The PDK used here is ASAP7 with modified .lib files: the timing, capacitance and power values were changed, while the .lef, .gds and wire RC files are unchanged. All results below are for the modified .lib, and differ from what the original PDK gives.

$ cat src/rtl/vend_pkg.sv
// Shared types and constants for the vending scheduler: FSM states, price table and coin set.
// Coin helpers implement the greedy refund pick used while paying back credit.
package vend_pkg;

  localparam int CREDIT_W = 7;

  typedef enum logic [2:0] {
    IDLE,
    ARB,
    DEBIT,
    DISPENSE,
    REFUND_EJECT,
    REFUND_DEBIT,
    FAULT
  } state_t;

  // Index 0 is slot 0; values in 5-cent units.
  localparam logic [CREDIT_W-1:0] PRICE [4] = '{7'd25, 7'd30, 7'd15, 7'd40};

  // Indexed by coin_eject bit: [3]=$1, [2]=50c, [1]=10c, [0]=5c.
  localparam logic [CREDIT_W-1:0] COIN_VAL [3:0] = '{7'd20, 7'd10, 7'd2, 7'd1};

  // Largest coin not exceeding rem; later (larger) matches overwrite smaller ones.
  function automatic logic [3:0] coin_onehot(input logic [CREDIT_W-1:0] rem);
    logic [3:0] oh;
    oh = '0;
    for (int i = 0; i < 4; i++) begin
      if (COIN_VAL[i] <= rem) begin
        oh    = '0;
        oh[i] = 1'b1;
      end
    end
    return oh;
  endfunction

  function automatic logic [CREDIT_W-1:0] coin_value(input logic [3:0] oh);
    logic [CREDIT_W-1:0] v;
    v = '0;
    for (int i = 0; i < 4; i++) begin
      if (oh[i]) v = v | COIN_VAL[i];
    end
    return v;
  endfunction

endpackage

$ cat src/rtl/vend_scheduler_if.sv
// Keypad, accumulator, motor and hopper signals of the vending scheduler.
// master = scheduler side, slave = environment side.
interface vend_scheduler_if;
  import vend_pkg::*;

  logic [3:0]          sel;
  logic                cancel;
  logic [CREDIT_W-1:0] credit;
  logic                debit_ack;
  logic                motor_done;
  logic                eject_ready;
  logic                debit_valid;
  logic [CREDIT_W-1:0] debit_amt;
  logic [3:0]          motor_req;
  logic [3:0]          coin_eject;
  logic [3:0]          grant;
  logic [3:0]          reject;
  logic                busy;
  logic                fault;

  modport master (
    input  sel, cancel, credit, debit_ack, motor_done, eject_ready,
    output debit_valid, debit_amt, motor_req, coin_eject, grant, reject, busy, fault
  );

  modport slave (
    output sel, cancel, credit, debit_ack, motor_done, eject_ready,
    input  debit_valid, debit_amt, motor_req, coin_eject, grant, reject, busy, fault
  );

endinterface

$ cat src/rtl/vend_rr_arb.sv
// 4-way combinational round-robin pick: first requester at or after ptr, wrapping.
// Zero latency; vld low when nothing requests.
module vend_rr_arb (
  input  logic [3:0] req,
  input  logic [1:0] ptr,
  output logic       vld,
  output logic [1:0] idx
);

  always_comb begin
    vld = |req;
    idx = ptr;
    // Walk from the farthest offset down so the nearest requester wins.
    for (int i = 3; i >= 0; i--) begin
      if (req[ptr + 2'(i)]) idx = ptr + 2'(i);
    end
  end

endmodule

$ cat src/rtl/vend_scheduler.sv
// Vending scheduler: arbitrates purchases, debits, drives dispense motor, pays back refunds greedily.
// sel->grant in 2 cycles; debit/refund stall on debit_ack and eject_ready; motor timeout parks in FAULT.
module vend_scheduler
  import vend_pkg::*;
#(
  parameter int SLOTS     = 4,
  parameter int MOTOR_TMO = 255
) (
  input logic              CLK,
  input logic              RST,
  vend_scheduler_if.master bus
);

  localparam int SLOT_W = $clog2(SLOTS);
  localparam int TMR_W  = $clog2(MOTOR_TMO + 1);

  state_t              state, state_nxt;
  logic [SLOT_W-1:0]   rr_ptr, rr_nxt;
  logic [SLOT_W-1:0]   slot, slot_nxt;
  logic [CREDIT_W-1:0] rem, rem_nxt;
  logic [CREDIT_W-1:0] total, total_nxt;
  logic [TMR_W-1:0]    timer, timer_nxt;

  logic                arb_vld;
  logic [SLOT_W-1:0]   arb_idx;
  logic [3:0]          coin;

  logic                debit_valid;
  logic [CREDIT_W-1:0] debit_amt;
  logic [3:0]          motor_req, coin_eject, grant, reject;

  vend_rr_arb u_arb (
    .req (bus.sel),
    .ptr (rr_ptr),
    .vld (arb_vld),
    .idx (arb_idx)
  );

  assign coin = coin_onehot(rem);

  always_ff @(posedge CLK) begin
    if (RST) begin
      state  <= IDLE;
      rr_ptr <= '0;
      slot   <= '0;
      rem    <= '0;
      total  <= '0;
      timer  <= '0;
    end else begin
      state  <= state_nxt;
      rr_ptr <= rr_nxt;
      slot   <= slot_nxt;
      rem    <= rem_nxt;
      total  <= total_nxt;
      timer  <= timer_nxt;
    end
  end

  always_comb begin
    state_nxt   = state;
    rr_nxt      = rr_ptr;
    slot_nxt    = slot;
    rem_nxt     = rem;
    total_nxt   = total;
    timer_nxt   = timer;
    debit_valid = 1'b0;
    debit_amt   = '0;
    motor_req   = '0;
    coin_eject  = '0;
    grant       = '0;
    reject      = '0;

    case (state)
      IDLE: begin
        // cancel shadows sel even when there is nothing to refund
        if (bus.cancel) begin
          if (bus.credit != '0) begin
            state_nxt = REFUND_EJECT;
            rem_nxt   = bus.credit;
            total_nxt = bus.credit;
          end
        end else if (bus.sel != '0) begin
          state_nxt = ARB;
        end
      end
      ARB: begin
        state_nxt = IDLE;
        if (arb_vld) begin
          slot_nxt = arb_idx;
          if (PRICE[arb_idx] <= bus.credit) begin
            grant[arb_idx] = 1'b1;
            rr_nxt         = arb_idx + SLOT_W'(1);
            state_nxt      = DEBIT;
          end else begin
            reject[arb_idx] = 1'b1;
          end
        end
      end
      DEBIT: begin
        debit_valid = 1'b1;
        debit_amt   = PRICE[slot];
        if (bus.debit_ack) begin
          state_nxt = DISPENSE;
          timer_nxt = '0;
        end
      end
      DISPENSE: begin
        motor_req[slot] = 1'b1;
        if (bus.motor_done) state_nxt = IDLE;
        else if (timer == TMR_W'(MOTOR_TMO)) state_nxt = FAULT;
        else timer_nxt = timer + TMR_W'(1);
      end
      REFUND_EJECT: begin
        if (rem == '0) begin
          state_nxt = REFUND_DEBIT;
        end else if (bus.eject_ready) begin
          coin_eject = coin;
          rem_nxt    = rem - coin_value(coin);
        end
      end
      REFUND_DEBIT: begin
        debit_valid = 1'b1;
        debit_amt   = total;
        if (bus.debit_ack) state_nxt = IDLE;
      end
      default: ;
    endcase
  end

  assign bus.debit_valid = debit_valid;
  assign bus.debit_amt   = debit_amt;
  assign bus.motor_req   = motor_req;
  assign bus.coin_eject  = coin_eject;
  assign bus.grant       = grant;
  assign bus.reject      = reject;
  assign bus.busy        = (state != IDLE);
  assign bus.fault       = (state == FAULT);

endmodule

$ cat src/flat_wrapper.sv
// flat-port wrapper written by rule: the top's interface ports become plain ports
module vend_scheduler_flat import vend_pkg::*;
#(
  parameter int SLOTS     = 4,
  parameter int MOTOR_TMO = 255
)
  (CLK, RST, bus_sel, bus_cancel, bus_credit, bus_debit_ack, bus_motor_done, bus_eject_ready, bus_debit_valid, bus_debit_amt, bus_motor_req, bus_coin_eject, bus_grant, bus_reject, bus_busy, bus_fault);
  vend_scheduler_if bus_i ();
  input logic CLK;
  input logic RST;
  input wire logic [$bits(bus_i.sel)-1:0] bus_sel;
  input wire logic [$bits(bus_i.cancel)-1:0] bus_cancel;
  input wire logic [$bits(bus_i.credit)-1:0] bus_credit;
  input wire logic [$bits(bus_i.debit_ack)-1:0] bus_debit_ack;
  input wire logic [$bits(bus_i.motor_done)-1:0] bus_motor_done;
  input wire logic [$bits(bus_i.eject_ready)-1:0] bus_eject_ready;
  output wire logic [$bits(bus_i.debit_valid)-1:0] bus_debit_valid;
  output wire logic [$bits(bus_i.debit_amt)-1:0] bus_debit_amt;
  output wire logic [$bits(bus_i.motor_req)-1:0] bus_motor_req;
  output wire logic [$bits(bus_i.coin_eject)-1:0] bus_coin_eject;
  output wire logic [$bits(bus_i.grant)-1:0] bus_grant;
  output wire logic [$bits(bus_i.reject)-1:0] bus_reject;
  output wire logic [$bits(bus_i.busy)-1:0] bus_busy;
  output wire logic [$bits(bus_i.fault)-1:0] bus_fault;
  assign bus_i.sel = bus_sel;
  assign bus_i.cancel = bus_cancel;
  assign bus_i.credit = bus_credit;
  assign bus_i.debit_ack = bus_debit_ack;
  assign bus_i.motor_done = bus_motor_done;
  assign bus_i.eject_ready = bus_eject_ready;
  assign bus_debit_valid = bus_i.debit_valid;
  assign bus_debit_amt = bus_i.debit_amt;
  assign bus_motor_req = bus_i.motor_req;
  assign bus_coin_eject = bus_i.coin_eject;
  assign bus_grant = bus_i.grant;
  assign bus_reject = bus_i.reject;
  assign bus_busy = bus_i.busy;
  assign bus_fault = bus_i.fault;
  vend_scheduler #(.SLOTS(SLOTS), .MOTOR_TMO(MOTOR_TMO)) u_core (.CLK(CLK), .RST(RST), .bus(bus_i));
endmodule
$ cat config.mk
export PLATFORM = asap7
export DESIGN_NAME = vend_scheduler_flat
export DESIGN_NICKNAME = d
export VERILOG_FILES = /design/src/rtl/vend_pkg.sv /design/src/rtl/vend_scheduler_if.sv /design/src/rtl/vend_rr_arb.sv /design/src/rtl/vend_scheduler.sv /design/src/flat_wrapper.sv
export SDC_FILE = /design/constraint.sdc
export NUM_CORES = 1
export LEC_CHECK = 0
export BC_NLDM_LIB_FILES = /design/modified/asap7sc7p5t_AO_RVT_FF_nldm_211120.lib /design/modified/asap7sc7p5t_INVBUF_RVT_FF_nldm_220122.lib /design/modified/asap7sc7p5t_OA_RVT_FF_nldm_211120.lib /design/modified/asap7sc7p5t_SIMPLE_RVT_FF_nldm_211120.lib /design/modified/asap7sc7p5t_SEQ_RVT_FF_nldm_220123.lib
export BUFFER_PORTS_ARGS = -buffer_cell BUFx2_ASAP7_75t_R
export CAP_MARGIN = 15
export CORE_ASPECT_RATIO = 1.2
export CORE_UTILIZATION = 35
export CORNER = BC
export CTS_BUF_LIST = BUFx8_ASAP7_75t_R
export CTS_CLUSTER_DIAMETER = 8
export CTS_CLUSTER_SIZE = 12
export DETAILED_ROUTE_END_ITERATION = 7
export PLACE_DENSITY = 0.65
export SLEW_MARGIN = 20
export SYNTH_ARGS = -nofsm -noshare
export SYNTH_HDL_FRONTEND = slang
export SYNTH_SLANG_ARGS = --single-unit
$ cat constraint.sdc
# times in ps, capacitances in fF
create_clock -name CLK -period 560 [get_ports CLK]
set_input_delay 168 -clock CLK [delete_from_list [all_inputs] [get_ports CLK]]
set_output_delay 168 -clock CLK [all_outputs]
set_load 10 [all_outputs]
$ cat asap7_excerpts/config.mk
# Excerpt of asap7/config.mk
# A value set with ?= is a default, which the design's own settings replace.
export DONT_USE_CELLS          = *x1p*_ASAP7* *xp*_ASAP7*
export DONT_USE_CELLS          += SDF* ICG*
export PLACE_DENSITY ?= 0.60
export MIN_ROUTING_LAYER       ?= M2
export MIN_CLK_ROUTING_LAYER   ?= M4
export MAX_ROUTING_LAYER       ?= M7
$ cat asap7_excerpts/tech.lef
# Excerpt of asap7/lef/asap7_tech_1x_201209.lef
LAYER M1
  TYPE ROUTING ;
  DIRECTION VERTICAL ;
  PITCH 0.036 ;
  WIDTH 0.018 ;
END M1
LAYER M2
  TYPE ROUTING ;
  DIRECTION HORIZONTAL ;
  WIDTH 0.018 ;
  PITCH 0.045 0.036 ;
END M2
LAYER M3
  TYPE ROUTING ;
  DIRECTION VERTICAL ;
  PITCH 0.036 ;
  WIDTH 0.018 ;
END M3
LAYER M4
  TYPE ROUTING ;
  DIRECTION HORIZONTAL ;
  PITCH 0.048 ;
  WIDTH 0.024 ;
END M4
LAYER M5
  TYPE ROUTING ;
  DIRECTION VERTICAL ;
  PITCH 0.048 ;
  WIDTH 0.024 ;
END M5
LAYER M6
  TYPE ROUTING ;
  DIRECTION HORIZONTAL ;
  PITCH 0.064 ;
  WIDTH 0.032 ;
END M6
LAYER M7
  TYPE ROUTING ;
  DIRECTION VERTICAL ;
  PITCH 0.064 ;
  WIDTH 0.032 ;
  TYPE ROUTING ;
  DIRECTION VERTICAL ;
END M7
# Excerpt of asap7/lef/asap7sc7p5t_28_R_1x_220121a.lef
SITE asap7sc7p5t
  CLASS CORE ;
  SIZE 0.054 BY 0.270 ;
END asap7sc7p5t
$ cat asap7_excerpts/setRC.tcl
# Excerpt of asap7/setRC.tcl
# Resistance in kohm and capacitance in fF, per um of wire. Final timing uses extracted values instead.
set_layer_rc -layer M2 -resistance 4.62311E-02 -capacitance 1.84542E-01
set_layer_rc -layer M3 -resistance 3.63251E-02 -capacitance 1.53955E-01
set_layer_rc -layer M4 -resistance 2.03083E-02 -capacitance 1.89434E-01
set_layer_rc -layer M5 -resistance 1.93005E-02 -capacitance 1.71593E-01
set_layer_rc -layer M6 -resistance 1.18619E-02 -capacitance 1.76146E-01
set_layer_rc -layer M7 -resistance 1.25311E-02 -capacitance 1.47030E-01
set_wire_rc -signal -resistance 3.23151E-02 -capacitance 1.73323E-01
set_wire_rc -clock -resistance 5.13971E-02 -capacitance 1.44549E-01
$ cat asap7_excerpts/modified/cells.lib
/* modified .lib (not the original values) */
/* Excerpt of the modified library that the flow read. Cells: for some kinds of gate, the type with
   the most total area after synthesis of the first run. It also covers part of the worst setup path
   after synthesis of the first run. Delay tables are given for some arcs of that path, cut to the
   rows and columns near its slews and loads. Where several tables fit an arc's edges, the slowest
   sets its delay; tables that set no delay on this path are left out. The other tables are samples,
   cut to their first index points. All files have the units and conditions of the first. Everything
   else is left out. */
/* /design/modified/asap7sc7p5t_AO_RVT_FF_nldm_211120.lib (modified) */
library (asap7sc7p5t_AO_RVT_FF_nldm_211120) {
  delay_model : table_lookup;
  capacitive_load_unit (1,ff);
  leakage_power_unit : "1pW";
  time_unit : "1ps";
  voltage_unit : "1V";
  nom_voltage : 0.77;
  lu_table_template (delay_template_7x7_x1) {
    variable_1 : input_net_transition;
    variable_2 : total_output_net_capacitance;
  }
  cell (AO21x1_ASAP7_75t_R) {
    area : 0.08748;
    leakage_power () {
      value : 39.3672;
    }
    pin (Y) {
      direction : output;
      function : "(A1 * A2) + (B)";
      timing () {
        related_pin : "A2";
        timing_sense : positive_unate;
        timing_type : combinational;
        cell_fall (delay_template_7x7_x1) {
          index_1 ("5, 10, 20");
          index_2 ("0.72, 1.44, 2.88");
          values ( \
            "8.78833, 10.1992, 12.6524", \
            "9.68162, 11.0871, 13.5325", \
            "11.3691, 12.7943, 15.2606" \
          );
        }
      }
    }
    pin (A1) {
      direction : input;
      capacitance : 0.731609;
    }
    pin (A2) {
      direction : input;
      capacitance : 0.748324;
    }
    pin (B) {
      direction : input;
      capacitance : 0.748666;
    }
  }
}
/* /design/modified/asap7sc7p5t_INVBUF_RVT_FF_nldm_220122.lib (modified) */
library (asap7sc7p5t_INVBUF_RVT_FF_nldm_211120) {
  lu_table_template (delay_template_7x7_x1) {
    variable_1 : input_net_transition;
    variable_2 : total_output_net_capacitance;
  }
  cell (BUFx2_ASAP7_75t_R) {
    area : 0.0729;
    leakage_power () {
      value : 34.7914;
    }
    pin (Y) {
      direction : output;
      function : "A";
    }
    pin (A) {
      direction : input;
      capacitance : 0.473174;
    }
  }
  cell (BUFx6f_ASAP7_75t_R) {
    area : 0.1458;
    pin (Y) {
      direction : output;
      function : "A";
      timing () {
        related_pin : "A";
        timing_sense : positive_unate;
        timing_type : combinational;
        cell_fall (delay_template_7x7_x1) {
          index_1 ("5, 10");
          index_2 ("5.76, 11.52");
          values ( \
            "12.3625, 14.9113", \
            "13.9352, 16.5029" \
          );
        }
      }
    }
    pin (A) {
      direction : input;
      capacitance : 1.09319;
    }
  }
  cell (INVx1_ASAP7_75t_R) {
    area : 0.04374;
    leakage_power () {
      value : 20.8744;
    }
    pin (Y) {
      direction : output;
      function : "!A";
      timing () {
        related_pin : "A";
        timing_sense : negative_unate;
        timing_type : combinational;
        cell_rise (delay_template_7x7_x1) {
          index_1 ("5, 10, 20");
          index_2 ("0.72, 1.44, 2.88");
          values ( \
            "5.50842, 7.60293, 11.7043", \
            "7.07598, 9.38648, 13.4694", \
            "9.29438, 12.3634, 17.1995" \
          );
        }
      }
    }
    pin (A) {
      direction : input;
      capacitance : 0.581159;
    }
  }
}
/* /design/modified/asap7sc7p5t_OA_RVT_FF_nldm_211120.lib (modified) */
library (asap7sc7p5t_OA_RVT_FF_nldm_211120) {
  lu_table_template (delay_template_7x7_x1) {
    variable_1 : input_net_transition;
    variable_2 : total_output_net_capacitance;
  }
  cell (OA211x2_ASAP7_75t_R) {
    area : 0.11664;
    pin (Y) {
      direction : output;
      function : "(A1 * B * C) + (A2 * B * C)";
      timing () {
        related_pin : "C";
        timing_sense : positive_unate;
        timing_type : combinational;
        when : "(A1 * A2 * B)";
        cell_fall (delay_template_7x7_x1) {
          index_1 ("5, 10");
          index_2 ("2.88, 5.76");
          values ( \
            "26.4423, 30.503", \
            "27.7977, 31.8696" \
          );
        }
      }
    }
    pin (A1) {
      direction : input;
      capacitance : 0.595283;
    }
    pin (A2) {
      direction : input;
      capacitance : 0.627461;
    }
    pin (B) {
      direction : input;
      capacitance : 0.480719;
    }
    pin (C) {
      direction : input;
      capacitance : 0.491987;
    }
  }
  cell (OA21x2_ASAP7_75t_R) {
    area : 0.10206;
    leakage_power () {
      value : 67.484;
    }
    pin (Y) {
      direction : output;
      function : "(A1 * B) + (A2 * B)";
    }
    pin (A1) {
      direction : input;
      capacitance : 0.680193;
    }
    pin (A2) {
      direction : input;
      capacitance : 0.713339;
    }
    pin (B) {
      direction : input;
      capacitance : 0.699953;
    }
  }
}
/* /design/modified/asap7sc7p5t_SIMPLE_RVT_FF_nldm_211120.lib (modified) */
library (asap7sc7p5t_SIMPLE_RVT_FF_nldm_250407) {
  lu_table_template (delay_template_7x7) {
    variable_1 : input_net_transition;
    variable_2 : total_output_net_capacitance;
  }
  power_lut_template (power_template_7x7) {
    variable_1 : input_transition_time;
    variable_2 : total_output_net_capacitance;
  }
  cell (AND3x1_ASAP7_75t_R) {
    area : 0.08748;
    cell_leakage_power : 35.4653;
    leakage_power () {
      value : 35.4653;
    }
    pin (Y) {
      direction : output;
      function : "(A * B * C)";
      timing () {
        related_pin : "A";
        timing_sense : positive_unate;
        timing_type : combinational;
        cell_rise (delay_template_7x7) {
          index_1 ("5, 10, 20");
          index_2 ("0.72, 1.44");
          values ( \
            "10.4224, 12.1163", \
            "11.2533, 12.9377", \
            "12.9003, 14.5936" \
          );
        }
      }
      internal_power () {
        related_pin : "C";
        rise_power (power_template_7x7) {
          index_1 ("5, 10");
          index_2 ("0.72, 1.44");
          values ( \
            "0.506975, 0.520743", \
            "0.492026, 0.505645" \
          );
        }
      }
    }
    pin (A) {
      direction : input;
      capacitance : 0.712121;
    }
    pin (B) {
      direction : input;
      capacitance : 0.667567;
    }
    pin (C) {
      direction : input;
      capacitance : 0.703505;
    }
  }
  cell (MAJx2_ASAP7_75t_R) {
    area : 0.13122;
    cell_leakage_power : 60.8962;
    leakage_power () {
      value : 60.8962;
    }
    pin (Y) {
      direction : output;
      function : "(A * B) + (A * C) + (B * C)";
      timing () {
        related_pin : "A";
        timing_sense : positive_unate;
        timing_type : combinational;
        cell_rise (delay_template_7x7) {
          index_1 ("5, 10, 20");
          index_2 ("1.44, 2.88, 5.76");
          values ( \
            "19.76, 22.8172, 28.0471", \
            "21.4774, 24.5298, 29.747", \
            "24.8746, 27.918, 33.123" \
          );
        }
      }
    }
    pin (A) {
      direction : input;
      capacitance : 0.627085;
    }
    pin (B) {
      direction : input;
      capacitance : 1.18816;
    }
    pin (C) {
      direction : input;
      capacitance : 1.02321;
    }
  }
  cell (NAND2x1_ASAP7_75t_R) {
    area : 0.08748;
    cell_leakage_power : 30.6696;
    leakage_power () {
      value : 30.6696;
    }
    pin (Y) {
      direction : output;
      function : "(!A) + (!B)";
      timing () {
        related_pin : "A";
        timing_sense : negative_unate;
        timing_type : combinational;
        cell_rise (delay_template_7x7) {
          index_1 ("5, 10");
          index_2 ("0.72, 1.44, 2.88");
          values ( \
            "5.11826, 6.43975, 9.00854", \
            "6.20003, 7.52941, 10.1157" \
          );
        }
      }
      internal_power () {
        related_pin : "B";
        rise_power (power_template_7x7) {
          index_1 ("5, 10, 20");
          index_2 ("0.72, 1.44, 2.88");
          values ( \
            "0.287481, 0.31431, 0.338857", \
            "0.2622, 0.285476, 0.31255", \
            "0.253262, 0.267187, 0.285868" \
          );
        }
      }
    }
    pin (A) {
      direction : input;
      capacitance : 0.873974;
    }
    pin (B) {
      direction : input;
      capacitance : 0.875246;
    }
  }
  cell (NOR2x1_ASAP7_75t_R) {
    area : 0.08748;
    cell_leakage_power : 26.1476;
    leakage_power () {
      value : 26.1476;
    }
    pin (Y) {
      direction : output;
      function : "(!A * !B)";
    }
    pin (A) {
      direction : input;
      capacitance : 1.23107;
    }
    pin (B) {
      direction : input;
      capacitance : 1.24773;
    }
  }
  cell (NOR3x1_ASAP7_75t_R) {
    area : 0.16038;
    pin (Y) {
      direction : output;
      function : "(!A * !B * !C)";
      timing () {
        related_pin : "B";
        timing_sense : negative_unate;
        timing_type : combinational;
        cell_rise (delay_template_7x7) {
          index_1 ("5, 10");
          index_2 ("5.76, 11.52, 23.04");
          values ( \
            "17.7807, 30.1991, 54.967", \
            "18.8721, 31.2903, 56.0673" \
          );
        }
      }
    }
    pin (A) {
      direction : input;
      capacitance : 1.62181;
    }
    pin (B) {
      direction : input;
      capacitance : 1.57803;
    }
    pin (C) {
      direction : input;
      capacitance : 1.53364;
    }
  }
  cell (OR3x1_ASAP7_75t_R) {
    area : 0.08748;
    cell_leakage_power : 47.3244;
    leakage_power () {
      value : 47.3244;
    }
    pin (Y) {
      direction : output;
      function : "(A) + (B) + (C)";
      timing () {
        related_pin : "C";
        timing_sense : positive_unate;
        timing_type : combinational;
        cell_fall (delay_template_7x7) {
          index_1 ("5, 10, 20");
          index_2 ("0.72, 1.44, 2.88");
          values ( \
            "22.1179, 24.993, 29.7634", \
            "23.1084, 25.9824, 30.7516", \
            "25.0154, 27.8762, 32.6477" \
          );
        }
      }
    }
    pin (A) {
      direction : input;
      capacitance : 0.575252;
    }
    pin (B) {
      direction : input;
      capacitance : 0.539605;
    }
    pin (C) {
      direction : input;
      capacitance : 0.568716;
    }
  }
  cell (XNOR2x1_ASAP7_75t_R) {
    area : 0.17496;
    pin (Y) {
      direction : output;
      function : "(A * B) + (!A * !B)";
      timing () {
        related_pin : "B";
        timing_sense : positive_unate;
        timing_type : combinational;
        when : "A";
        cell_fall (delay_template_7x7) {
          index_1 ("5, 10");
          index_2 ("0.72, 1.44, 2.88");
          values ( \
            "15.4861, 17.5946, 21.4276", \
            "17.517, 19.6148, 23.4425" \
          );
        }
      }
    }
    pin (A) {
      direction : input;
      capacitance : 1.6476;
    }
    pin (B) {
      direction : input;
      capacitance : 1.66526;
    }
  }
  cell (XNOR2x2_ASAP7_75t_R) {
    area : 0.16038;
    cell_leakage_power : 83.3571;
    leakage_power () {
      value : 83.3571;
    }
    pin (Y) {
      direction : output;
      function : "(A * B) + (!A * !B)";
    }
    pin (A) {
      direction : input;
      capacitance : 1.0606;
    }
    pin (B) {
      direction : input;
      capacitance : 0.994053;
    }
  }
}
/* /design/modified/asap7sc7p5t_SEQ_RVT_FF_nldm_220123.lib (modified) */
library (asap7sc7p5t_SEQ_RVT_FF_nldm_220123) {
  lu_table_template (delay_template_7x7) {
    variable_1 : input_net_transition;
    variable_2 : total_output_net_capacitance;
  }
  power_lut_template (passive_power_template_7x1) {
    variable_1 : input_transition_time;
  }
  cell (DFFHQNx1_ASAP7_75t_R) {
    area : 0.2916;
    leakage_power () {
      value : 100.968;
    }
    pin (QN) {
      direction : output;
      function : "IQN";
      timing () {
        related_pin : "CLK";
        timing_sense : non_unate;
        timing_type : rising_edge;
        cell_rise (delay_template_7x7) {
          index_1 ("5, 10");
          index_2 ("0.72, 1.44, 2.88");
          values ( \
            "25.9913, 28.5564, 32.7503", \
            "27.2024, 29.7369, 33.9356" \
          );
        }
      }
    }
    pin (CLK) {
      direction : input;
      capacitance : 0.396728;
      internal_power () {
        when : "(!D * !QN)";
        fall_power (passive_power_template_7x1) {
          index_1 ("5, 10");
          values ( \
            "1.00002, 0.991943" \
          );
        }
      }
    }
    pin (D) {
      direction : input;
      capacitance : 0.472226;
    }
    ff (IQN,IQNN) {
      clocked_on : "CLK";
      next_state : "!D";
    }
  }
}
(results with the modified .lib)
# Cells and area after synthesis of the first run, for the excerpt's cell types
synth_cells_by_type:
  columns: ["lib_cell", "count", "total_area_um2"]
  rows:
  - ["DFFHQNx1", 29, 8.456]
  - ["NAND2x1", 26, 2.274]
  - ["AND3x1", 24, 2.100]
  - ["NOR2x1", 21, 1.837]
  - ["OA21x2", 17, 1.735]
  - ["OA211x2", 14, 1.633]
  - ["AO21x1", 18, 1.575]
  - ["INVx1", 36, 1.575]
  - ["BUFx2", 20, 1.458]
  - ["OR3x1", 16, 1.400]
  - ["NOR3x1", 3, 0.481]
  - ["XNOR2x2", 2, 0.321]
  - ["BUFx6f", 2, 0.292]
  - ["XNOR2x1", 1, 0.175]
  - ["MAJx2", 1, 0.131]
  - ["other types (21)", 73, 8.500]
  - ["all cells", 303, 33.942]

# Worst setup path after synthesis of the first run, arc by arc
# Ideal clock, no wire load.
synth_launch:
  path_type: "input port to output port"
  input_arrival_ps: 168.0
synth_path_arcs:
  columns: ["lib_cell", "arc", "edges", "input_transition_ps", "fanout", "load_fF", "arc_delay_ps", "out_arrival_ps"]
  rows:
  - ["OR3x1", "C -> Y", "fall -> fall", 0.0, 1, 0.48, 20.2, 188.2]
  - ["OA211x2", "C -> Y", "fall -> fall", 8.5, 5, 3.77, 28.6, 216.8]
  - ["OR2x2", "A -> Y", "fall -> fall", 15.0, 1, 1.09, 20.5, 237.4]
  - ["BUFx6f", "A -> Y", "fall -> fall", 8.1, 7, 6.92, 13.9, 251.2]
  - ["XNOR2x1", "B -> Y", "fall -> fall", 8.6, 2, 2.33, 21.4, 272.6]
  - ["AO21x2", "B -> Y", "fall -> fall", 19.2, 5, 4.41, 16.9, 289.6]
  - ["AO21x1", "A2 -> Y", "fall -> fall", 10.0, 1, 1.09, 10.4, 299.9]
  - ["BUFx6f", "A -> Y", "fall -> fall", 5.9, 9, 8.57, 13.9, 313.8]
  - ["NOR3x1", "B -> Y", "fall -> rise", 9.9, 1, 10.00, 28.0, 341.8]
synth_path_end:
  arrival_time_ps: 341.8
  required_time_ps: 392.0
  setup_slack_ps: 50.2

(results with the modified .lib)
==> impl_results.md, run 1 <==
- Commonest non-fill, non-tap cell in the layout: BUFx2
- Post-synthesis sequential area ratio: 24.91%
- Buffers & Inverters on Critical Path: 2
- Count of endpoints failing setup in the final report: 0
- Clock slew at the register clock pins of the worst setup and hold paths: 9 ps
- Overall Global Routing Usage: 6.429%
- Crit end category: output port
- Fill cell instance count of the final layout: 513
- Gates resized, CTS repair: 0
- Number of clock buffers inserted by TritonCTS: 5
- Die span in y: 12.79 um
- Power density over cell area: 13770 mW/mm^2
- Final hold violation count: 0
- Data required time at the worst endpoint: 392 ps
- Routability congestion estimate: 0.5398
- Sum of net half-perimeters after detailed placement: 575.8 um
- Post-Synthesis Mean Instance Area: 0.1120 sq um
- First DRT Iteration DRCs: 46
- Headroom to the max-slew limit: 70.95%
- Total setup buffers inserted after CTS: 0
- IR drop worst, VDD: 2415 uV
- Most used cells in the layout excluding fill and tap cells: BUFx2, INVx1, DFFHQNx1
- Seq. cell area: 8.456 sq um
- Largest net degree at the start of global routing: 21
- Adder-cell share of the synthesized area: 0.3866%
- R2R depth: 7
- Deepest clock path buffer count: 2
- Cell count after synthesis: 303
- Layout cell share with drive strength beyond 1: 32.42%
- Number of instances on the worst hold path: 2
- Core footprint: 93.82 sq um
- Number of global-route vias before repair: 2571
- Post-layout instance count excluding filler cells: 408
- Syn Std Cell Area: 33.94 sq um
- Antenna cells: 0
- Area fraction of the dominant cell type after synthesis: 24.91%
- Category of the most critical setup path: input port to output port
- Worst setup slack for register-to-register paths: 343 ps
- Width of the die: 10.99 um
- Synthesis Warnings: 1
- Total via count after detailed routing: 2710
- TritonCTS clock tree: done
- Starting density of the core: 36.18%
- Row count: 39
- Final wirelength: 745 um
- Reported leakage power: 0.01303 uW
- Number of placed cells counting well taps: 400
- Htree depth: 2
- R2r startpoint: u_core.rr_ptr[1]
- Clock root buffer: BUFx8
- Post-synth net total: 320
- Total negative setup slack: 0 ps
- Layout overhead on the synthesized area: 13.75%
- Nets@finish: 346
- Residual DRC count: 0
- Number of detailed-route iterations in the first pass: 4
- Hold-critical path endpoint: u_core.rem[0]
- Top delay family on crit path: compound AO/OA/AOI/OAI gates
- Die area: 140.5 sq um
- Post-synth cell types: 36
- Overflow left after global routing: 0
- Number of hold-repair buffers added at the cts stage: 0
- First-pass GRT wire length: 1191 um
- Worst hold path startpoint: u_core.rem[0]
- Simple-gate area share of the yosys netlist: 34.79%
- Most frequent cell on the critical path: BUFx2
- Dominant cells by area after synthesis: DFFHQNx1, NAND2x1, AND3x1
- R2r endpoint: u_core.state[1]
- Slew Viols, Final: 0
- Clock latency of the later-clocked register in the worst-skew pair: 32 ps
- Avg Vias per Cell: 6.642
- Number of port buffers: 42
- Type of the worst min-delay path: flop to flop
- Cell type with the highest aggregate area in the netlist: DFFHQNx1
- Clock sink count: 29
- Maximum clock skew at final layout: 1.546 ps
- Highest achievable clock rate: 1843 MHz
- Arrival time reported for the critical path endpoint: 375 ps
- Period minus WS final: 542.7 ps
- Multi-input combinational cell area: 22.07 sq um
- Cells along the critical path: BUFx2 -> OR3x1 -> OA211x2 -> OR2x2 -> XNOR2x1 -> AO21x2 -> AO21x1 -> NOR3x1 -> BUFx2
- Slack of the critical path: 17.34 ps
- Total I/O pin count: 43
- CP max stage cell: OR2x2
- Dominant combinational cell family by area after synthesis: simple AND/OR/NAND/NOR gates
- Final Cycle Share: 96.90%
- Critical Path Source Type: input port
- Measured slew at the worst slew-check pin: 92.95 ps
- Maximum fanout count along the critical path: 9
- Compound-cell area share of the yosys netlist: 27.92%
- Number of synthesized register bits: 29
- Setup repair after global routing missed its margin: no
- Status: completed
- Post-DR wirelength/cell: 1.826 um
- Worst slack, placed: 18.77 ps
- Delay of the slowest critical-path stage: 32 ps
- Share of the synthesized netlist area taken by xor and xnor gates: 1.933%
- Remaining antenna violation count after routing: 0
- Count of max-cap constraint violations: 0
tightest hold or removal path, delay by kind of cell (launching register included):
kind,cells,cell delay [ps]
flops,1,29
compound gates,2,13
stage by stage:
step | util (%) | hold WS [ps] | power (uW) | area [sq um]
6_report | 41.15 | 33.32 | 531.5 | 38.61
5_1_grt | 41.15 | 33.97 | 546.0 | 38.61
4_1_cts | 41.15 | 33.15 | 531.9 | 38.61
3_5_place_dp | 39.91 | 32.83 | 468.2 | 37.44
3_3_place_gp | 39.91 | 32.29 | 467.8 | 37.44
2_1_floorplan | - | 30.97 | 450.9 | 33.94
worst max path at each step:
stage | start | endpoint | slack [ps] | cells after the start
finish | bus_sel[0] | bus_reject[1] | 17 | 9
global route | bus_sel[0] | bus_reject[1] | 10 | 9
CTS | bus_sel[0] | bus_reject[1] | 18 | 9
detailed placement | bus_sel[0] | bus_reject[1] | 19 | 9
global placement | bus_sel[0] | bus_reject[1] | 22 | 9
floorplan | bus_sel[0] | bus_reject[1] | 50 | 9
state kept, by name (all words and copies together), names as in the netlist:
register,cells
u_core.total,7
u_core.state,3
u_core.rr_ptr,2
u_core.rem,7
u_core.timer,8
u_core.slot,2
per-layer routing:
metal	share of wire [%]	up-vias	global-route usage, %	wire (um)
M1	-	1109	-	-
M7	0	-	0	0
M2	38	1467	13.73	282
M6	0	0	0	0
M4	7.8	23	1.960	58
M5	2.1	0	1.471	16
M3	52	111	13.90	387
area by class of cell:
class | instances | area share (%)
Clock inverter | 2 | 0.3021
Tap cell | 78 | 5.891
Timing Repair Buffer | 42 | 7.931
Multi-Input combinational cell | 215 | 57.18
Inverter | 36 | 4.079
Clock buffer | 6 | 2.719
Sequential cell | 29 | 21.90
kinds of logic after synthesis:
kind of cell	count (synthesis)
and+or+nand+nor	127
buffers and inverters	59
AOI/OAI and AO/OA	83
adders and majority gates	1
xor gates and xnor gates	4
DFF	29
report_power, final:
| group | internal [uW] | total (uW) | switching [uW] |
|---|---|---|---|
| Clock | 38.4 | 64.6 | 26.2 |
| Sequential | 153 | 187 | 33.2 |
| Combinational | 131 | 280 | 149 |
Yosys cell counts (all sizes together):
cell type	number
XNOR2	3
AOI21	8
OA21	17
OR5	4
OA211	14
BUF	23
DFFHQN	29
AO21	20
AOI211	6
AO22	3
NOR2	21
NAND3	2
OR2	11
OAI22	2
AND3	24
OR4	6
NAND2	26
NOR3	3
AO221	1
MAJ	1
OAI21	4
XOR2	1
AO32	5
AND5	1
AND4	6
INV	36
AND2	7
AO222	1
OA22	1
OR3	16
AOI22	1
Power figures use the tool's default switching activity.
==> run 2, diff against run 1 <==
- REMOVE_ABC_BUFFERS: unset -> 1
(results with the modified .lib)
==> impl_results.md, run 2 (synthesis results as in run 1) <==
- Remaining antenna violation count after routing: 0
- Avg Vias per Cell: 6.828
- Overall power: 527.1 uW
- M4 wire length: 60 um
- Clock sink count: 29
- First-pass GRT wire length: 1164 um
- Slew Viols, Final: 0
- Number of global-route vias before repair: 2529
- Die area: 140.5 sq um
- Overall Global Routing Usage: 6.235%
- Row count: 39
- M3 routed WL: 344 um
- Commonest non-fill, non-tap cell in the layout: BUFx2
- Most frequent cell on the critical path: BUFx2
- Total negative setup slack: 0 ps
- R2r endpoint: u_core.state[1]
- Period minus WS final: 544.0 ps
- Headroom to the max-slew limit: 71.87%
- Routability congestion estimate: 0.5309
- Number of detailed-route iterations in the first pass: 3
- Register with the most flip-flops: u_core.timer
- Category of the most critical setup path: input port to output port
- Number of clock buffers inserted by TritonCTS: 5
- Overflow left after global routing: 0
- Final wirelength: 725 um
- Total setup buffers inserted after CTS: 0
- Clock slew at the register clock pins of the worst setup and hold paths: 9 ps
- Reported leakage power: 0.01300 uW
- Crit end category: output port
- Cells along the critical path: BUFx2 -> OR3x1 -> OA211x2 -> OR2x2 -> XNOR2x1 -> AO21x2 -> AO21x1 -> NOR3x1 -> BUFx2
- Total I/O pin count: 43
- Setup repair after global routing missed its margin: no
- Maximum fanout count along the critical path: 9
- First DRT Iteration DRCs: 69
- Deepest clock path buffer count: 2
- Launching instance or port of the critical path: bus_sel[0]
- Number of placed cells counting well taps: 400
- Residual DRC count: 0
- Buffers & Inverters on Critical Path: 2
- Endpoint of the worst setup timing path: bus_reject[1]
- Critical path depth in cells: 9
- Post-layout instance count excluding filler cells: 407
- Total via count after detailed routing: 2779
- Final hold violation count: 0
- Top delay family on crit path: compound AO/OA/AOI/OAI gates
- Largest net degree at the start of global routing: 21
- Number of flip-flops under the largest register name: 8
- CP max stage cell: OR2x2
- Slack of the critical path: 15.99 ps
- Power density over cell area: 13680 mW/mm^2
- M2 Wirelength: 294 um
- Core occupancy in the finished layout: 41.07%
- Sum of net half-perimeters after detailed placement: 543.1 um
- Nets@finish: 346
- R2r startpoint: u_core.rr_ptr[1]
- Highest achievable clock rate: 1838 MHz
- Count of max-cap constraint violations: 0
- Critical Path Source Type: input port
- Worst slack, placed: 17.93 ps
- Worst setup slack for register-to-register paths: 343 ps
- Gates resized, CTS repair: 0
- Count of endpoints failing setup in the final report: 0
- Biggest regs: u_core.timer: 8 flops, u_core.rem: 7 flops, u_core.total: 7 flops
- Width of the die: 10.99 um
- Layout overhead on the synthesized area: 13.53%
- Layout cell share with drive strength beyond 1: 32.22%
- Number of hold-repair buffers added at the cts stage: 0
- Status: completed
- Post-DR wirelength/cell: 1.781 um
- Measured slew at the worst slew-check pin: 90.02 ps
- Final Cycle Share: 97.14%
- Arrival time reported for the critical path endpoint: 376 ps
- Starting density of the core: 36.18%
- IR drop worst, VDD: 2951 uV
- Number of port buffers: 42
- Clock root buffer: BUFx8
- Data required time at the worst endpoint: 392 ps
- Most used cells in the layout excluding fill and tap cells: BUFx2, INVx1, DFFHQNx1
- Core footprint: 93.82 sq um
- Maximum clock skew at final layout: 1.407 ps
- TritonCTS clock tree: done
- Die span in y: 12.79 um
- Clock latency of the later-clocked register in the worst-skew pair: 32 ps
- Delay of the slowest critical-path stage: 32 ps
- Htree depth: 2
- Type of the worst min-delay path: flop to flop
- R2R depth: 7
- Antenna cells: 0
run 2: cell types whose count changed in the layout (fill, tap and decap cells not counted):
cell | previous run | this run
INVx3 | 1 | 0
run 2: metrics by stage:
step                      area [sq um]  hold WS [ps]
after global placement           37.44         32.05
final                            38.53         32.71
after detailed placement         37.44         32.72
after CTS                        38.53         32.99
after global routing             38.53         33.68
after floorplan                  32.11         30.80
run 2: cell type report:
type	instances	area, sq um
fill	516	55.29
multi-input combinational	215	22.07
sequential	29	8.456
timing repair buffer	42	3.062
tap	78	2.274
inverter	36	1.575
clock buffer	6	1.050
clock inverter	1	0.04374
run 2: how the worst min path moves through the flow:
stage,start,end,cells after the start
floorplan,u_core.rem[0],u_core.rem[0],2
global placement,u_core.rem[0],u_core.rem[0],2
detailed placement,u_core.rem[0],u_core.rem[0],2
CTS,u_core.rem[0],u_core.rem[0],2
global route,u_core.rem[0],u_core.rem[0],2
finish,u_core.rem[0],u_core.rem[0],2
run 2: layer usage:
metal  GRT usage (%)  share of wire [%]
M7                 0                  0
M6                 0                  0
M5             2.118                3.7
M4             1.591                8.3
M3             11.95                 47
M2             14.81                 41
run 2: power breakdown:
group	internal (uW)	switching [uW]	total (uW)	leakage (uW)
Clock	37.5	23.4	60.9	0.000376
Sequential	153	32.8	186	0.00317
Combinational	131	149	280	0.00945
run 2: tightest hold or removal path: cells and delay by family, from the launching register on:
family         cells  cell delay (ps)
AO/OA/AOI/OAI      2               12
flip-flops         1               29
